--- src/rtl/mem_wb_skid_reg_if.sv ---
// mem_wb_skid_reg_if: MEM->WB bundle handshake bus around the skid register.
// Upstream side : FlushW, ValidM/ReadyM, AluOutM, ReadDataM, WriteRegM, RegWriteM, MemToRegM
// Downstream side: ValidW/ReadyW, AluOutW, ReadDataW, WriteRegW, RegWriteW, MemToRegW, ResultW, CountW
// master drives the bundle and ReadyW; slave is the skid register itself.
interface mem_wb_skid_reg_if #(
   parameter int WIDTH  = 32,
   parameter int REG_AW = 5
);
   logic              MWBSKID_FlushW;
   logic              MWBSKID_ValidM;
   logic              MWBSKID_ReadyM;
   logic [WIDTH-1:0]  MWBSKID_AluOutM;
   logic [WIDTH-1:0]  MWBSKID_ReadDataM;
   logic [REG_AW-1:0] MWBSKID_WriteRegM;
   logic              MWBSKID_RegWriteM;
   logic              MWBSKID_MemToRegM;
   logic              MWBSKID_ValidW;
   logic              MWBSKID_ReadyW;
   logic [WIDTH-1:0]  MWBSKID_AluOutW;
   logic [WIDTH-1:0]  MWBSKID_ReadDataW;
   logic [REG_AW-1:0] MWBSKID_WriteRegW;
   logic              MWBSKID_RegWriteW;
   logic              MWBSKID_MemToRegW;
   logic [WIDTH-1:0]  MWBSKID_ResultW;
   logic [1:0]        MWBSKID_CountW;
   modport master (
      output MWBSKID_FlushW, MWBSKID_ValidM, MWBSKID_AluOutM, MWBSKID_ReadDataM,
             MWBSKID_WriteRegM, MWBSKID_RegWriteM, MWBSKID_MemToRegM, MWBSKID_ReadyW,
      input  MWBSKID_ReadyM, MWBSKID_ValidW, MWBSKID_AluOutW, MWBSKID_ReadDataW,
             MWBSKID_WriteRegW, MWBSKID_RegWriteW, MWBSKID_MemToRegW, MWBSKID_ResultW,
             MWBSKID_CountW
   );
   modport slave (
      input  MWBSKID_FlushW, MWBSKID_ValidM, MWBSKID_AluOutM, MWBSKID_ReadDataM,
             MWBSKID_WriteRegM, MWBSKID_RegWriteM, MWBSKID_MemToRegM, MWBSKID_ReadyW,
      output MWBSKID_ReadyM, MWBSKID_ValidW, MWBSKID_AluOutW, MWBSKID_ReadDataW,
             MWBSKID_WriteRegW, MWBSKID_RegWriteW, MWBSKID_MemToRegW, MWBSKID_ResultW,
             MWBSKID_CountW
   );
endinterface

--- src/rtl/mem_wb_skid_reg.sv ---
// mem_wb_skid_reg: 2-entry skid buffer carrying the MEM result bundle into write-back.
// MWBSKID_CLK : rising-edge clock
// MWBSKID_RST : asynchronous active-low reset
// bus         : slave side of mem_wb_skid_reg_if (M-side bundle in, W-side head entry out)
module mem_wb_skid_reg #(
   parameter int WIDTH  = 32,
   parameter int REG_AW = 5
) (
   input logic              MWBSKID_CLK,
   input logic              MWBSKID_RST,
   mem_wb_skid_reg_if.slave bus
);
   typedef enum logic [1:0] {EMPTY, ONE, TWO} state_t;
   typedef struct packed {
      logic [WIDTH-1:0]  alu;
      logic [WIDTH-1:0]  rd;
      logic [REG_AW-1:0] wr;
      logic              rw;
      logic              m2r;
   } bundle_t;
   state_t  state_q, state_d;
   bundle_t m_b, head_q, skid_q;
   logic    ready_q, in_hs, out_hs, ld_head_m, ld_head_skid, ld_skid;
   assign m_b    = {bus.MWBSKID_AluOutM, bus.MWBSKID_ReadDataM, bus.MWBSKID_WriteRegM,
                    bus.MWBSKID_RegWriteM, bus.MWBSKID_MemToRegM};
   assign in_hs  = bus.MWBSKID_ValidM & ready_q;
   assign out_hs = bus.MWBSKID_ValidW & bus.MWBSKID_ReadyW;
   always_comb begin
      state_d      = state_q;
      ld_head_m    = 1'b0;
      ld_head_skid = 1'b0;
      ld_skid      = 1'b0;
      case (state_q)
         EMPTY: if (in_hs) begin
            state_d   = ONE;
            ld_head_m = 1'b1;
         end
         ONE: begin
            state_d   = (in_hs & out_hs) ? ONE : out_hs ? EMPTY : in_hs ? TWO : ONE;
            ld_head_m = in_hs & out_hs;
            ld_skid   = in_hs & ~out_hs;
         end
         TWO: if (out_hs) begin
            state_d      = ONE;
            ld_head_skid = 1'b1;
         end
         default: state_d = EMPTY;
      endcase
      // Flush wins over any handshake; data registers are left untouched.
      if (bus.MWBSKID_FlushW) begin
         state_d      = EMPTY;
         ld_head_m    = 1'b0;
         ld_head_skid = 1'b0;
         ld_skid      = 1'b0;
      end
   end
   always_ff @(posedge MWBSKID_CLK or negedge MWBSKID_RST) begin
      if (!MWBSKID_RST) begin
         state_q <= EMPTY;
         ready_q <= 1'b1;
         head_q  <= '0;
         skid_q  <= '0;
      end else begin
         state_q <= state_d;
         // Registered ready: looks ahead at the next state so upstream never sees ReadyW combinationally.
         ready_q <= (state_d != TWO);
         if (ld_head_m) head_q <= m_b;
         else if (ld_head_skid) head_q <= skid_q;
         if (ld_skid) skid_q <= m_b;
      end
   end
   assign bus.MWBSKID_ReadyM    = ready_q;
   assign bus.MWBSKID_ValidW    = (state_q != EMPTY);
   assign bus.MWBSKID_AluOutW   = head_q.alu;
   assign bus.MWBSKID_ReadDataW = head_q.rd;
   assign bus.MWBSKID_WriteRegW = head_q.wr;
   assign bus.MWBSKID_RegWriteW = head_q.rw & (state_q != EMPTY);
   assign bus.MWBSKID_MemToRegW = head_q.m2r;
   assign bus.MWBSKID_ResultW   = head_q.m2r ? head_q.rd : head_q.alu;
   assign bus.MWBSKID_CountW    = (state_q == TWO) ? 2'd2 : (state_q == ONE) ? 2'd1 : 2'd0;
endmodule

--- src/flat_wrapper.sv ---
// flat-port wrapper written by rule: the top's interface ports become plain ports
module mem_wb_skid_reg_flat 
#(
   parameter int WIDTH  = 32,
   parameter int REG_AW = 5
)
  (MWBSKID_CLK, MWBSKID_RST, bus_MWBSKID_FlushW, bus_MWBSKID_ValidM, bus_MWBSKID_AluOutM, bus_MWBSKID_ReadDataM, bus_MWBSKID_WriteRegM, bus_MWBSKID_RegWriteM, bus_MWBSKID_MemToRegM, bus_MWBSKID_ReadyW, bus_MWBSKID_ReadyM, bus_MWBSKID_ValidW, bus_MWBSKID_AluOutW, bus_MWBSKID_ReadDataW, bus_MWBSKID_WriteRegW, bus_MWBSKID_RegWriteW, bus_MWBSKID_MemToRegW, bus_MWBSKID_ResultW, bus_MWBSKID_CountW);
  mem_wb_skid_reg_if #(.WIDTH(WIDTH), .REG_AW(REG_AW)) bus_i ();
  input logic MWBSKID_CLK;
  input logic MWBSKID_RST;
  input wire logic [$bits(bus_i.MWBSKID_FlushW)-1:0] bus_MWBSKID_FlushW;
  input wire logic [$bits(bus_i.MWBSKID_ValidM)-1:0] bus_MWBSKID_ValidM;
  input wire logic [$bits(bus_i.MWBSKID_AluOutM)-1:0] bus_MWBSKID_AluOutM;
  input wire logic [$bits(bus_i.MWBSKID_ReadDataM)-1:0] bus_MWBSKID_ReadDataM;
  input wire logic [$bits(bus_i.MWBSKID_WriteRegM)-1:0] bus_MWBSKID_WriteRegM;
  input wire logic [$bits(bus_i.MWBSKID_RegWriteM)-1:0] bus_MWBSKID_RegWriteM;
  input wire logic [$bits(bus_i.MWBSKID_MemToRegM)-1:0] bus_MWBSKID_MemToRegM;
  input wire logic [$bits(bus_i.MWBSKID_ReadyW)-1:0] bus_MWBSKID_ReadyW;
  output wire logic [$bits(bus_i.MWBSKID_ReadyM)-1:0] bus_MWBSKID_ReadyM;
  output wire logic [$bits(bus_i.MWBSKID_ValidW)-1:0] bus_MWBSKID_ValidW;
  output wire logic [$bits(bus_i.MWBSKID_AluOutW)-1:0] bus_MWBSKID_AluOutW;
  output wire logic [$bits(bus_i.MWBSKID_ReadDataW)-1:0] bus_MWBSKID_ReadDataW;
  output wire logic [$bits(bus_i.MWBSKID_WriteRegW)-1:0] bus_MWBSKID_WriteRegW;
  output wire logic [$bits(bus_i.MWBSKID_RegWriteW)-1:0] bus_MWBSKID_RegWriteW;
  output wire logic [$bits(bus_i.MWBSKID_MemToRegW)-1:0] bus_MWBSKID_MemToRegW;
  output wire logic [$bits(bus_i.MWBSKID_ResultW)-1:0] bus_MWBSKID_ResultW;
  output wire logic [$bits(bus_i.MWBSKID_CountW)-1:0] bus_MWBSKID_CountW;
  assign bus_i.MWBSKID_FlushW = bus_MWBSKID_FlushW;
  assign bus_i.MWBSKID_ValidM = bus_MWBSKID_ValidM;
  assign bus_i.MWBSKID_AluOutM = bus_MWBSKID_AluOutM;
  assign bus_i.MWBSKID_ReadDataM = bus_MWBSKID_ReadDataM;
  assign bus_i.MWBSKID_WriteRegM = bus_MWBSKID_WriteRegM;
  assign bus_i.MWBSKID_RegWriteM = bus_MWBSKID_RegWriteM;
  assign bus_i.MWBSKID_MemToRegM = bus_MWBSKID_MemToRegM;
  assign bus_i.MWBSKID_ReadyW = bus_MWBSKID_ReadyW;
  assign bus_MWBSKID_ReadyM = bus_i.MWBSKID_ReadyM;
  assign bus_MWBSKID_ValidW = bus_i.MWBSKID_ValidW;
  assign bus_MWBSKID_AluOutW = bus_i.MWBSKID_AluOutW;
  assign bus_MWBSKID_ReadDataW = bus_i.MWBSKID_ReadDataW;
  assign bus_MWBSKID_WriteRegW = bus_i.MWBSKID_WriteRegW;
  assign bus_MWBSKID_RegWriteW = bus_i.MWBSKID_RegWriteW;
  assign bus_MWBSKID_MemToRegW = bus_i.MWBSKID_MemToRegW;
  assign bus_MWBSKID_ResultW = bus_i.MWBSKID_ResultW;
  assign bus_MWBSKID_CountW = bus_i.MWBSKID_CountW;
  mem_wb_skid_reg #(.WIDTH(WIDTH), .REG_AW(REG_AW)) u_core (.MWBSKID_CLK(MWBSKID_CLK), .MWBSKID_RST(MWBSKID_RST), .bus(bus_i));
endmodule
--- config.mk ---
export PLATFORM = asap7
export DESIGN_NAME = mem_wb_skid_reg_flat
export DESIGN_NICKNAME = d
export VERILOG_FILES = /design/src/rtl/mem_wb_skid_reg_if.sv /design/src/rtl/mem_wb_skid_reg.sv /design/src/flat_wrapper.sv
export SDC_FILE = /design/constraint.sdc
export NUM_CORES = 1
export LEC_CHECK = 0
export BUFFER_PORTS_ARGS = -buffer_cell BUFx3_ASAP7_75t_R
export CAP_MARGIN = 0
export CORE_UTILIZATION = 55
export CORNER = WC
export DETAILED_ROUTE_END_ITERATION = 7
export HOLD_SLACK_MARGIN = 12.0
export PLACE_DENSITY = 0.82
export SLEW_MARGIN = 20
export SYNTH_ARGS = -nofsm -noshare
export SYNTH_HDL_FRONTEND = slang
export SYNTH_SLANG_ARGS = --single-unit
--- constraint.sdc ---
# times in ps, capacitances in fF
create_clock -name MWBSKID_CLK -period 455 [get_ports MWBSKID_CLK]
set_input_delay 22.75 -clock MWBSKID_CLK [delete_from_list [all_inputs] [get_ports MWBSKID_CLK]]
set_output_delay 22.75 -clock MWBSKID_CLK [all_outputs]
set_load 5 [all_outputs]
# ---- Yosys cells after proc, flatten, opt, wreduce, memory -nomap -nowiden
# Index checks and enable logic that the tools add are counted.
dict set report totals {
  regBits 145
  inputBits 76
  output_inout_bits 107
}
dict set report classes {
  eq_ne 3
  mux 20
  n_bitwise 6
  reduce_logical 3
}
# cell count
set op_table {}
lappend op_table {{2-to-1 mux 71 bit} 2}
lappend op_table {{2-to-1 mux 32 bit} 1}
lappend op_table {{2-to-1 mux 2 bit} 7}
lappend op_table {{2-to-1 mux 1 bit} 8}
lappend op_table {{one-hot mux 2 bit (3 select lines)} 1}
lappend op_table {{AND 1 bit} 5}
lappend op_table {{nonzero test 2 bit} 2}
lappend op_table {{== test 2 x 1 -> 1 bit (second input constant)} 1}
lappend op_table {{== test 2 bit (second input constant)} 1}
lappend op_table {{logical NOT 2 bit} 1}
lappend op_table {{inequality test 2 bit (second input constant)} 1}
lappend op_table {{one-hot mux 1 bit (2 select lines)} 1}
lappend op_table {{inverter 1 bit} 1}

# ---- Longest topological paths before layout
# Gate-level depths: netlist of run 1.
dict set report logic_depth {
  word_depth 7
  ltp_mapped 8
  mapped_depth_nobuf 5
}

# ---- Least setup slack after synthesis of run 1
# No wires, ideal clock.
dict set report synth_path {
  path_kind {register to register}
  from {reg u_core.ready_q, in the netlist u_core.bus.MWBSKID_ReadyM}
  to {reg u_core.skid_q[10] (netlist bit)}
  arrival_time_ps 388.5
  setup_slack_ps 31.8
  path_stages_with_launch 8
  path_buffers 3
  period_less_slack_ps 423.2
  cell_sequence {DFFASRHQNx1 INVx1 AND2x2 AND4x1 BUFx3 BUFx3 BUFx2 AO21x1}
}
dict set report synth_via {
  elab_chain_len 4
}
# element line
set synth_rtl {}
lappend synth_rtl {{start, declared} mem_wb_skid_reg.sv:23} ;# logic ready_q, in_hs, out_hs, ld_head_m, ld_head_skid, ld_skid;
lappend synth_rtl {{start signal, assigned} mem_wb_skid_reg.sv:66} ;# ready_q <= (state_d != TWO);
lappend synth_rtl {{AND 1 bit} mem_wb_skid_reg.sv:26} ;# assign in_hs = bus.MWBSKID_ValidM & ready_q;
lappend synth_rtl {{AND 1 bit} mem_wb_skid_reg.sv:41} ;# ld_skid = in_hs & ~out_hs;
lappend synth_rtl {{2-to-1 mux 1 bit} mem_wb_skid_reg.sv:33} ;# case (state_q)
lappend synth_rtl {{2-to-1 mux 1 bit} mem_wb_skid_reg.sv:50} ;# if (bus.MWBSKID_FlushW) begin
lappend synth_rtl {{end signal, assigned} mem_wb_skid_reg.sv:69} ;# if (ld_skid) skid_q <= m_b;
lappend synth_rtl {{end, declared} mem_wb_skid_reg.sv:22} ;# bundle_t m_b, head_q, skid_q;
# Every way passes these cells.
# A chain may end at the register's enable or synchronous reset.

# ---- Final worst setup path of run 1
dict set report layout_path {
  from {reg u_core.head_q, in the netlist u_core.bus.MWBSKID_MemToRegW}
  to {out bus_MWBSKID_ResultW[5]}
}
dict set report layout_via {
  elab_chain_len 1
}
# element line
set layout_rtl {}
lappend layout_rtl {{start, declared} mem_wb_skid_reg.sv:22}
lappend layout_rtl {{start signal, assigned} mem_wb_skid_reg.sv:67} ;# if (ld_head_m) head_q <= m_b;
lappend layout_rtl {{start signal, assigned} mem_wb_skid_reg.sv:68} ;# else if (ld_head_skid) head_q <= skid_q;
lappend layout_rtl {{2-to-1 mux 32 bit} mem_wb_skid_reg.sv:79} ;# assign bus.MWBSKID_ResultW = head_q.m2r ? head_q.rd : head_q.alu;
lappend layout_rtl {{end, declared} flat_wrapper.sv:26} ;# output wire logic [$bits(bus_i.MWBSKID_ResultW)-1:0] bus_MWBSKID_ResultW;
# Every way passes these cells.

==> results of run 1 <==
-- stage by stage --
step | setup slack, ps | power (uW) | area [um2]
4_1_cts | 4.28 | 1310 | 151
2_1_floorplan | 31.8 | 877 | 117
6_report | -6.52 | 1320 | 156
3_3_place_gp | 27.1 | 984 | 129
5_1_grt | -19.3 | 1360 | 156
3_5_place_dp | 20.7 | 990 | 129
-- logic make-up (layout without fill, tap and decap cells) --
group / count (synthesis) / count (layout) / share of synthesized area, %
simple gates: 185 / 185 / 14.9
compound gates: 250 / 250 / 24.0
flops: 145 / 145 / 49.6
other cells: 1 / 145 / 0.0395
buf+inv: 198 / 606 / 11.3
xor+xnor: 1 / 1 / 0.145
-- synthesized netlist by cell type --
cell type,instances
AND4x1,2
AND5x2,1
BUFx6f,2
BUFx3,9
BUFx2,112
XNOR2x2,1
AND3x1,1
INVx1,75
OR2x6,1
DFFASRHQNx1,145
NOR2x1,73
AOI21x1,73
AO21x1,72
NAND2x1,104
OAI21x1,1
AND2x2,3
OA211x2,71
TIEHIx1,1
OA21x2,33
-- layer usage --
metal	GRT usage, %	routed length, um	vias to the layer above
M7	0	0	-
M6	0	0	0
M5	3.30	97	0
M4	3.44	263	116
M3	24.0	1340	614
M2	24.1	818	4896
M1	-	-	3415
-- power by group --
part	internal (uW)	switching (uW)	total, uW
Combinational	281	298	579
Clock	135	119	254
Sequential	411	77.4	489
Total	827	494	1320
-- final cells by class --
class,count,area [um2]
Clock inverter,12,1.06
Inverter,75,3.28
Sequential cell,145,55.0
Fill cell,879,43.0
Multi-Input combinational cell,436,43.2
Clock buffer,19,3.51
Timing Repair Buffer,500,40.2
Tap cell,104,3.03
Tie cell,145,6.34
-- flip-flops by register name, indices dropped and copies added (netlist names) --
name,cells
u_core.bus.MWBSKID_AluOutW,32
u_core.bus.MWBSKID_MemToRegW,1
u_core.bus.MWBSKID_ReadDataW,32
u_core.bus.MWBSKID_ReadyM,1
u_core.bus.MWBSKID_WriteRegW,5
u_core.head_q,1
u_core.skid_q,71
u_core.state_q,2
-- worst min-delay path by stage --
stage	from	endpoint	slack [ps]	cells after the start
detailed placement	MWBSKID_RST	u_core.skid_q[1]	58	1
floorplan	MWBSKID_RST	u_core.bus.MWBSKID_ReadyM	-20	0
global placement	MWBSKID_RST	u_core.skid_q[1]	57	1
global route	bus_MWBSKID_AluOutM[18]	u_core.skid_q[57]	13	5
CTS	bus_MWBSKID_ReadDataM[7]	u_core.skid_q[14]	4	5
finish	bus_MWBSKID_AluOutM[18]	u_core.skid_q[57]	17	5
-- critical path, stage by stage (launching register included) --
cell	delay, ps
DFFASRHQNx1	93
BUFx5	78
NAND2x1	48
OA21x2	40
BUFx3	36
-- placed cells by master, fill, tap and decap left out, drive strengths merged --
cell type  instances
BUF              519
DFFASRHQN        145
TIEHI            145
NAND2            104
INV               87
NOR2              73
AOI21             73
AO21              72
OA211             71
OA21              33
AND2               3
AND4               2
OR2                1
XNOR2              1
AND3               1
OAI21              1
AND5               1
-- repair_timing --
| item | 4_1_cts | 5_1_grt |
|---|---|---|
| hold endpoints to repair | 216 | 115 |
| setup endpoints to repair | 0 | 31 |
| hold buffers | 229 | 68 |
==> key figures, run 1 <==
Floorplanning
  • Die width: 16.2 um
  • Die Ht: 16.2 um
  • I/O pin count: 183
  • Starting density of the core: 55.8%
  • Core Rows: 52
  • Total core area: 199 um2
  • Die area: 262 um2

Synthesis
  • Synth area leader: DFFASRHQNx1
  • YS warnings: 1
  • Avg Inst Size Synth: 0.142 um2
  • Yosys reg bits: 145
  • Synth top area share: 49.6%
  • Cells after synthesis: 780
  • Synth unique cells: 19
  • Mapped Area: 111 um2
  • Seq/Total Area, Yosys: 49.6%
  • Ranking of synthesized cells by area: DFFASRHQNx1 50%, NAND2x1 8.2%, AOI21x1 7.7%

Placed design
  • Port buffer count: 182
  • Placer Congestion: 0.540
  • Placed cell count: 1108
  • Sum of net half-perimeters after detailed placement: 1.54 mm

Clock tree
  • Clock root buffer master: BUFx4
  • Clock buffer depth: 2
  • Num CTS Buffers: 17
  • Number of clock sinks: 145
  • Worst-Skew Late Latency: 122 ps
  • Setup bufs post-CTS: 0
  • CTS clk-pin slew, worst paths: 22 ps
  • CTS tree: built
  • CTS H-Tree Depth: 4

Global route
  • Vias in the first global route: 8278
  • Grt ovf: 0
  • First-pass GRT wire length: 3.89 mm
  • GRT Total Usage: 11.2%
  • Largest net degree at the start of global routing: 60

Final layout
  • Share of layout cells above drive strength 1: 48.1%
  • Ant. Diodes: 0
  • Non-Filler Instances: 1436
  • Final core occ: 78.3%
  • P&R area growth vs syn: 40.5%
  • Nets: 1396

Timing
  • Worst-case clock skew: 8.22 ps
  • Final hold vios: 0
  • Final Critical Period: 462 ps
  • Setup-failing EPs final: 4
  • Fin crit share: 101%
  • Fmax: 2.17 GHz
  • Slew Viols, Final: 0
  • RSZ-0062 raised after global routing: true
  • Setup TNS: -14.3 ps
  • Slew at the pin with the worst max-slew slack: 164 ps
  • Final setup margin: -6.52 ps
  • Max-slew headroom: 48.9%
  • Hold slack: 17.2 ps

Route
  • Avg WL per Cell: 1.75 um
  • Routed WL: 2.52 mm
  • First-pass iteration count of the detailed router: 4
  • Post-route DRC: 0
  • Via count: 9041
  • DRT antenna net count: 0
  • Initial DRC count: 243
  • Vias per cell: 6.30

Setup path
  • Critical R2R Launch: u_core.state_q[1]
  • CP Max Fanout: 42
  • Crit path required time: 432 ps
  • Reg2reg setup slack: 9 ps
  • CP Launch Type: flip-flop
  • Critical R2R Capture: u_core.bus.MWBSKID_AluOutW[10]
  • Setup crit end: bus_MWBSKID_ResultW[5]
  • WS Path Type: reg2out
  • R2R cell count: 6
  • Worst setup path startpoint: u_core.bus.MWBSKID_MemToRegW
  • Worst Setup End Kind: output port
  • Worst path arrival time: 439 ps

Job
  • Max Cap Violations: 0

Pwr
  • VDD IR-drop max: 3.52 mV
  • PD cells: 8500 nW/um2
  • Leak: 1.55 uW

Min path
  • Hold crit path type: in2reg

Run status
  • Failing checks: setup timing
  • Outcome: complete, but fails checks
No activity file was read; power rests on OpenSTA's default activity.
==> run 2, diff against run 1 <==
--- a/config.mk
+++ b/config.mk
@@ -5,12 +5,14 @@
 export SDC_FILE = /design/constraint.sdc
 export NUM_CORES = 1
 export LEC_CHECK = 0
+export ABC_CLOCK_PERIOD_IN_PS = 455
 export BUFFER_PORTS_ARGS = -buffer_cell BUFx3_ASAP7_75t_R
 export CAP_MARGIN = 0
 export CORE_UTILIZATION = 55
 export CORNER = WC
 export DETAILED_ROUTE_END_ITERATION = 7
 export HOLD_SLACK_MARGIN = 12.0
+export MAX_ROUTING_LAYER = M5
 export PLACE_DENSITY = 0.82
 export SLEW_MARGIN = 20
 export SYNTH_ARGS = -nofsm -noshare
==> key figures, run 2 (same netlist as run 1, synthesis figures left out) <==
Timing
  • Slew at the pin with the worst max-slew slack: 165 ps
  • Setup-failing EPs final: 0
  • Max-slew headroom: 48.5%
  • Slew Viols, Final: 0
  • Setup TNS: 0 ps
  • Worst-case clock skew: 7.97 ps
  • Fmax: 2.21 GHz
  • Final hold vios: 0
  • Fin crit share: 99.2%
  • Final setup margin: 3.46 ps
  • Final Critical Period: 452 ps

Final layout
  • Final core occ: 78.4%
  • Biggest register: u_core.skid_q
  • Commonest cells after routing, fill and taps aside: 299 x BUFx2, 185 x BUFx3, 145 x DFFASRHQNx1, 145 x TIEHIx1, 104 x NAND2x1
  • P&R area growth vs syn: 40.6%
  • Most common cell after layout, fill and taps aside: BUFx2
  • Multi-input logic area: 43.2 um2
  • Ant. Diodes: 0
  • Share of layout cells above drive strength 1: 48.1%
  • FF/Latch Area: 55.0 um2
  • Max reg flops: 71
  • Nets: 1395
  • Fillers: 844

Clock tree
  • Setup bufs post-CTS: 0
  • CTS H-Tree Depth: 4
  • Clock buffer depth: 2
  • Num CTS Buffers: 17
  • Number of clock sinks: 145
  • CTS tree: built
  • Clock root buffer master: BUFx4
  • CTS clk-pin slew, worst paths: 24 ps
  • Worst-Skew Late Latency: 124 ps

Setup path
  • Crit path required time: 538 ps
  • Critical R2R Launch: u_core.state_q[1]
  • CP Max Fanout: 25
  • Worst setup path startpoint: u_core.state_q[1]
  • CP Launch Type: flip-flop
  • WS Path Type: reg2reg
  • Worst Setup End Kind: flip-flop
  • Worst path arrival time: 534 ps

Pwr
  • Leak: 1.55 uW
  • PD cells: 8530 nW/um2
  • VDD IR-drop max: 3.28 mV

Route
  • First-pass iteration count of the detailed router: 4
  • Vias per cell: 6.31
  • Post-route DRC: 0
  • Via count: 9064
  • Initial DRC count: 215
  • DRT antenna net count: 0
  • Routed WL: 2.52 mm
  • Avg WL per Cell: 1.76 um

Floorplanning
  • Die width: 16.2 um
  • Die area: 262 um2
  • Core Rows: 52
  • Starting density of the core: 55.8%
  • I/O pin count: 183
  • Die Ht: 16.2 um
  • Total core area: 199 um2

Global route
  • GRT Total Usage: 14.5%
  • Largest net degree at the start of global routing: 59
  • Grt ovf: 0
  • First-pass GRT wire length: 3.86 mm
  • Vias in the first global route: 8181

Placed design
  • Placer Congestion: 0.593
  • Place WS: 20.8 ps
  • Sum of net half-perimeters after detailed placement: 1.52 mm
  • Port buffer count: 182

Run status
  • Outcome: complete, no violations

Job
  • Max Cap Violations: 0

Min path
  • Hold crit path type: in2async
[run 2: where the power goes]
part           internal (uW)  switching [uW]  total [uW]
Combinational            281             298         580
Clock                    140             120         260
Sequential               411            77.6         489
Total                    833             495        1330
[run 2: repair_timing]
item | 4_1_cts | 5_1_grt
hold buffers | 229 | 67
hold endpoints to repair | 290 | 113
setup endpoints to repair | 0 | 29
[run 2: through the flow]
step                      cells  area (um2)  hold slack, ps  total power (uW)
final                      1436         156            14.3              1330
after CTS                  1369         151            3.11              1310
after floorplan             924         117           -20.1               877
after global routing       1436         156            13.0              1370
after global placement     1108         129            41.4               984
after detailed placement   1108         129            40.9               989
[run 2: critical path, stage by stage (launching register included)]
cell and delay (ps):
DFFASRHQNx1 124, INVx1 41, AND3x1 41, OA21x2 43, BUFx3 52, OA211x2 77
AOI21x1 24
[run 2: area by class of cell]
class	count	area share (%)
tie	145	4.07
tap	104	1.95
multi-input combinational	436	27.8
clock inverter	12	0.665
timing repair buffer	499	25.8
sequential	145	35.3
clock buffer	20	2.37
inverter	75	2.11
[run 2: path summary, 6_finish.rpt]
path                                               endpoint  slack, ps  cells past startpoint
max                          u_core.bus.MWBSKID_AluOutW[11]          3                      6
min                                       u_core.skid_q[70]         14                      5
max reg2reg                  u_core.bus.MWBSKID_AluOutW[11]          3                      6
min reg2reg                u_core.bus.MWBSKID_ReadDataW[27]         83                      1
max in group asynchronous         u_core.bus.MWBSKID_ReadyM        345                      6
min in group MWBSKID_CLK                  u_core.state_q[0]         19                      5
[run 2: per-layer routing]
layer	wire, um	share of wire, %	track usage (%)
M2	812	32	24.1
M3	1310	52	23.5
M4	285	11	3.26
M5	109	4.3	3.65
M6	0	0	-
M7	0	0	-
==> run 3, diff against run 2 <==
--- a/config.mk
+++ b/config.mk
@@ -8,12 +8,12 @@
 export ABC_CLOCK_PERIOD_IN_PS = 455
 export BUFFER_PORTS_ARGS = -buffer_cell BUFx3_ASAP7_75t_R
 export CAP_MARGIN = 0
-export CORE_UTILIZATION = 55
+export CORE_UTILIZATION = 35
 export CORNER = WC
 export DETAILED_ROUTE_END_ITERATION = 7
 export HOLD_SLACK_MARGIN = 12.0
 export MAX_ROUTING_LAYER = M5
-export PLACE_DENSITY = 0.82
+export PLACE_DENSITY = 0.58
 export SLEW_MARGIN = 20
 export SYNTH_ARGS = -nofsm -noshare
 export SYNTH_HDL_FRONTEND = slang
==> key figures, run 3 (same netlist as run 1, synthesis figures left out) <==
Global route
  • Vias in the first global route: 8275
  • GRT Total Usage: 10.2%
  • First-pass GRT wire length: 4.00 mm
  • Largest net degree at the start of global routing: 69
  • Grt ovf: 0

Final layout
  • Most common cell after layout, fill and taps aside: BUFx2
  • Fillers: 1648
  • Commonest cells after routing, fill and taps aside: 302 x BUFx2, 184 x BUFx3, 145 x DFFASRHQNx1, 145 x TIEHIx1, 93 x NAND2x1
  • Biggest register: u_core.skid_q
  • Max reg flops: 71
  • FF/Latch Area: 55.0 um2
  • Nets: 1413
  • Share of layout cells above drive strength 1: 49.6%
  • Ant. Diodes: 0
  • Multi-input logic area: 43.9 um2
  • P&R area growth vs syn: 44.6%

Floorplanning
  • Die area: 392 um2
  • Starting density of the core: 35.6%
  • Die width: 19.8 um
  • Core Rows: 65
  • Total core area: 311 um2
  • Die Ht: 19.8 um
  • I/O pin count: 183

Timing
  • Slew Viols, Final: 0
  • Slew at the pin with the worst max-slew slack: 211 ps
  • Final setup margin: 11.7 ps
  • Max-slew headroom: 33.9%
  • Fin crit share: 97.4%
  • Setup-failing EPs final: 0
  • Fmax: 2.26 GHz
  • Final Critical Period: 443 ps
  • Final hold vios: 0
  • Worst-case clock skew: 7.90 ps
  • RSZ-0062 raised after global routing: true
  • Hold slack: 15.8 ps

Pwr
  • VDD IR-drop max: 2.57 mV
  • Reg power frac: 35.9%
  • Leak: 1.63 uW
  • Combinational power share: 43.8%
  • PD cells: 8510 nW/um2
  • Switching Power: 502 uW
  • Switching share of power: 36.8%
  • Internal power: 860 uW
  • Clock power share: 20.2%

Clock tree
  • Worst-Skew Late Latency: 125 ps
  • CTS H-Tree Depth: 4
  • Clock buffer depth: 2
  • CTS clk-pin slew, worst paths: 25 ps
  • Num CTS Buffers: 17
  • CTS tree: built
  • Number of clock sinks: 145
  • Clock root buffer master: BUFx4

Min path
  • Hold crit path type: in2reg

Run status
  • Outcome: complete, no violations

Route
  • Post-route DRC: 0
  • Vias per cell: 5.96
  • Initial DRC count: 167
  • Routed WL: 2.62 mm
  • Via count: 8812
  • DRT antenna net count: 0
  • Avg WL per Cell: 1.77 um
  • First-pass iteration count of the detailed router: 3

Setup path
  • Worst path arrival time: 421 ps
  • CP Max Fanout: 6
  • Worst Setup End Kind: output port
  • Crit path required time: 432 ps
  • WS Path Type: reg2out
  • CP Launch Type: flip-flop

Placed design
  • Sum of net half-perimeters after detailed placement: 1.69 mm
  • Place WS: 30.1 ps
  • Placer Congestion: 0.552
  • Port buffer count: 182

Job
  • Max Cap Violations: 0
[run 3: cell count changes in the layout (fill, tap and decap cells not counted), sizes merged]
cell,before,now
CKINVDC,0,1
BUF,519,538
INV,87,84
[run 3: final timing paths]
check	start	endpoint	slack (ps)	cells after the start
min in group asynchronous	MWBSKID_RST	u_core.skid_q[2]	21	6
worst max register to register	u_core.bus.MWBSKID_ReadyM	u_core.skid_q[62]	16	7
worst min-delay path	bus_MWBSKID_ReadyW	u_core.state_q[0]	16	5
max in group asynchronous	MWBSKID_RST	u_core.skid_q[10]	316	7
worst max-delay path	u_core.bus.MWBSKID_MemToRegW	bus_MWBSKID_ResultW[21]	12	6
worst min register to register	u_core.bus.MWBSKID_ReadDataW[1]	u_core.bus.MWBSKID_ReadDataW[1]	83	1
[run 3: power groups by stage]
stage          sequential [uW]  clock, uW  combinational (uW)
2_1_floorplan              481          0                 396
3_3_place_gp               494          0                 499
3_5_place_dp               494          0                 502
4_1_cts                    488        279                 571
5_1_grt                    497        289                 625
6_report                   490        276                 598
[run 3: final cells by class]
cell class	instances	area share, %
multi-input combinational	436	27.4
tap	130	2.37
clock inverter	10	0.701
clock buffer	21	2.51
tie	145	3.96
inverter	75	2.05
sequential	145	34.3
timing repair buffer	517	26.7
[run 3: metrics by stage]
step	std cells	power [uW]	TNS [ps]	utilization [%]	instance area [um2]
2_1_floorplan	924	877	0	-	117
3_3_place_gp	1144	992	0	42.2	131
3_5_place_dp	1144	995	0	42.2	131
4_1_cts	1411	1340	0	49.5	154
5_1_grt	1479	1410	-4.03	51.5	160
6_report	1479	1360	0	51.5	160
[run 3: repair_timing]
item	4_1_cts	5_1_grt
endpoints found under the setup margin	0	29
hold buffers	236	62
setup buffers	0	2
hold endpoints to repair	223	111
[run 3: worst max-delay path, cell delays in order, from the launching register on]
cell and delay [ps]:
DFFASRHQNx1 104, BUFx6f 44, BUFx6f 31, BUFx12f 29, NAND2x2 14, OA21x2 35
BUFx3 34
[run 3: routing by layer]
layer | GRT usage, % | vias to the layer above | wire length [um]
M1 | - | 3449 | -
M2 | 17.2 | 4850 | 997
M3 | 16.5 | 400 | 1320
M4 | 2.24 | 113 | 189
M5 | 2.31 | 0 | 117
M6 | - | 0 | 0
M7 | - | - | 0
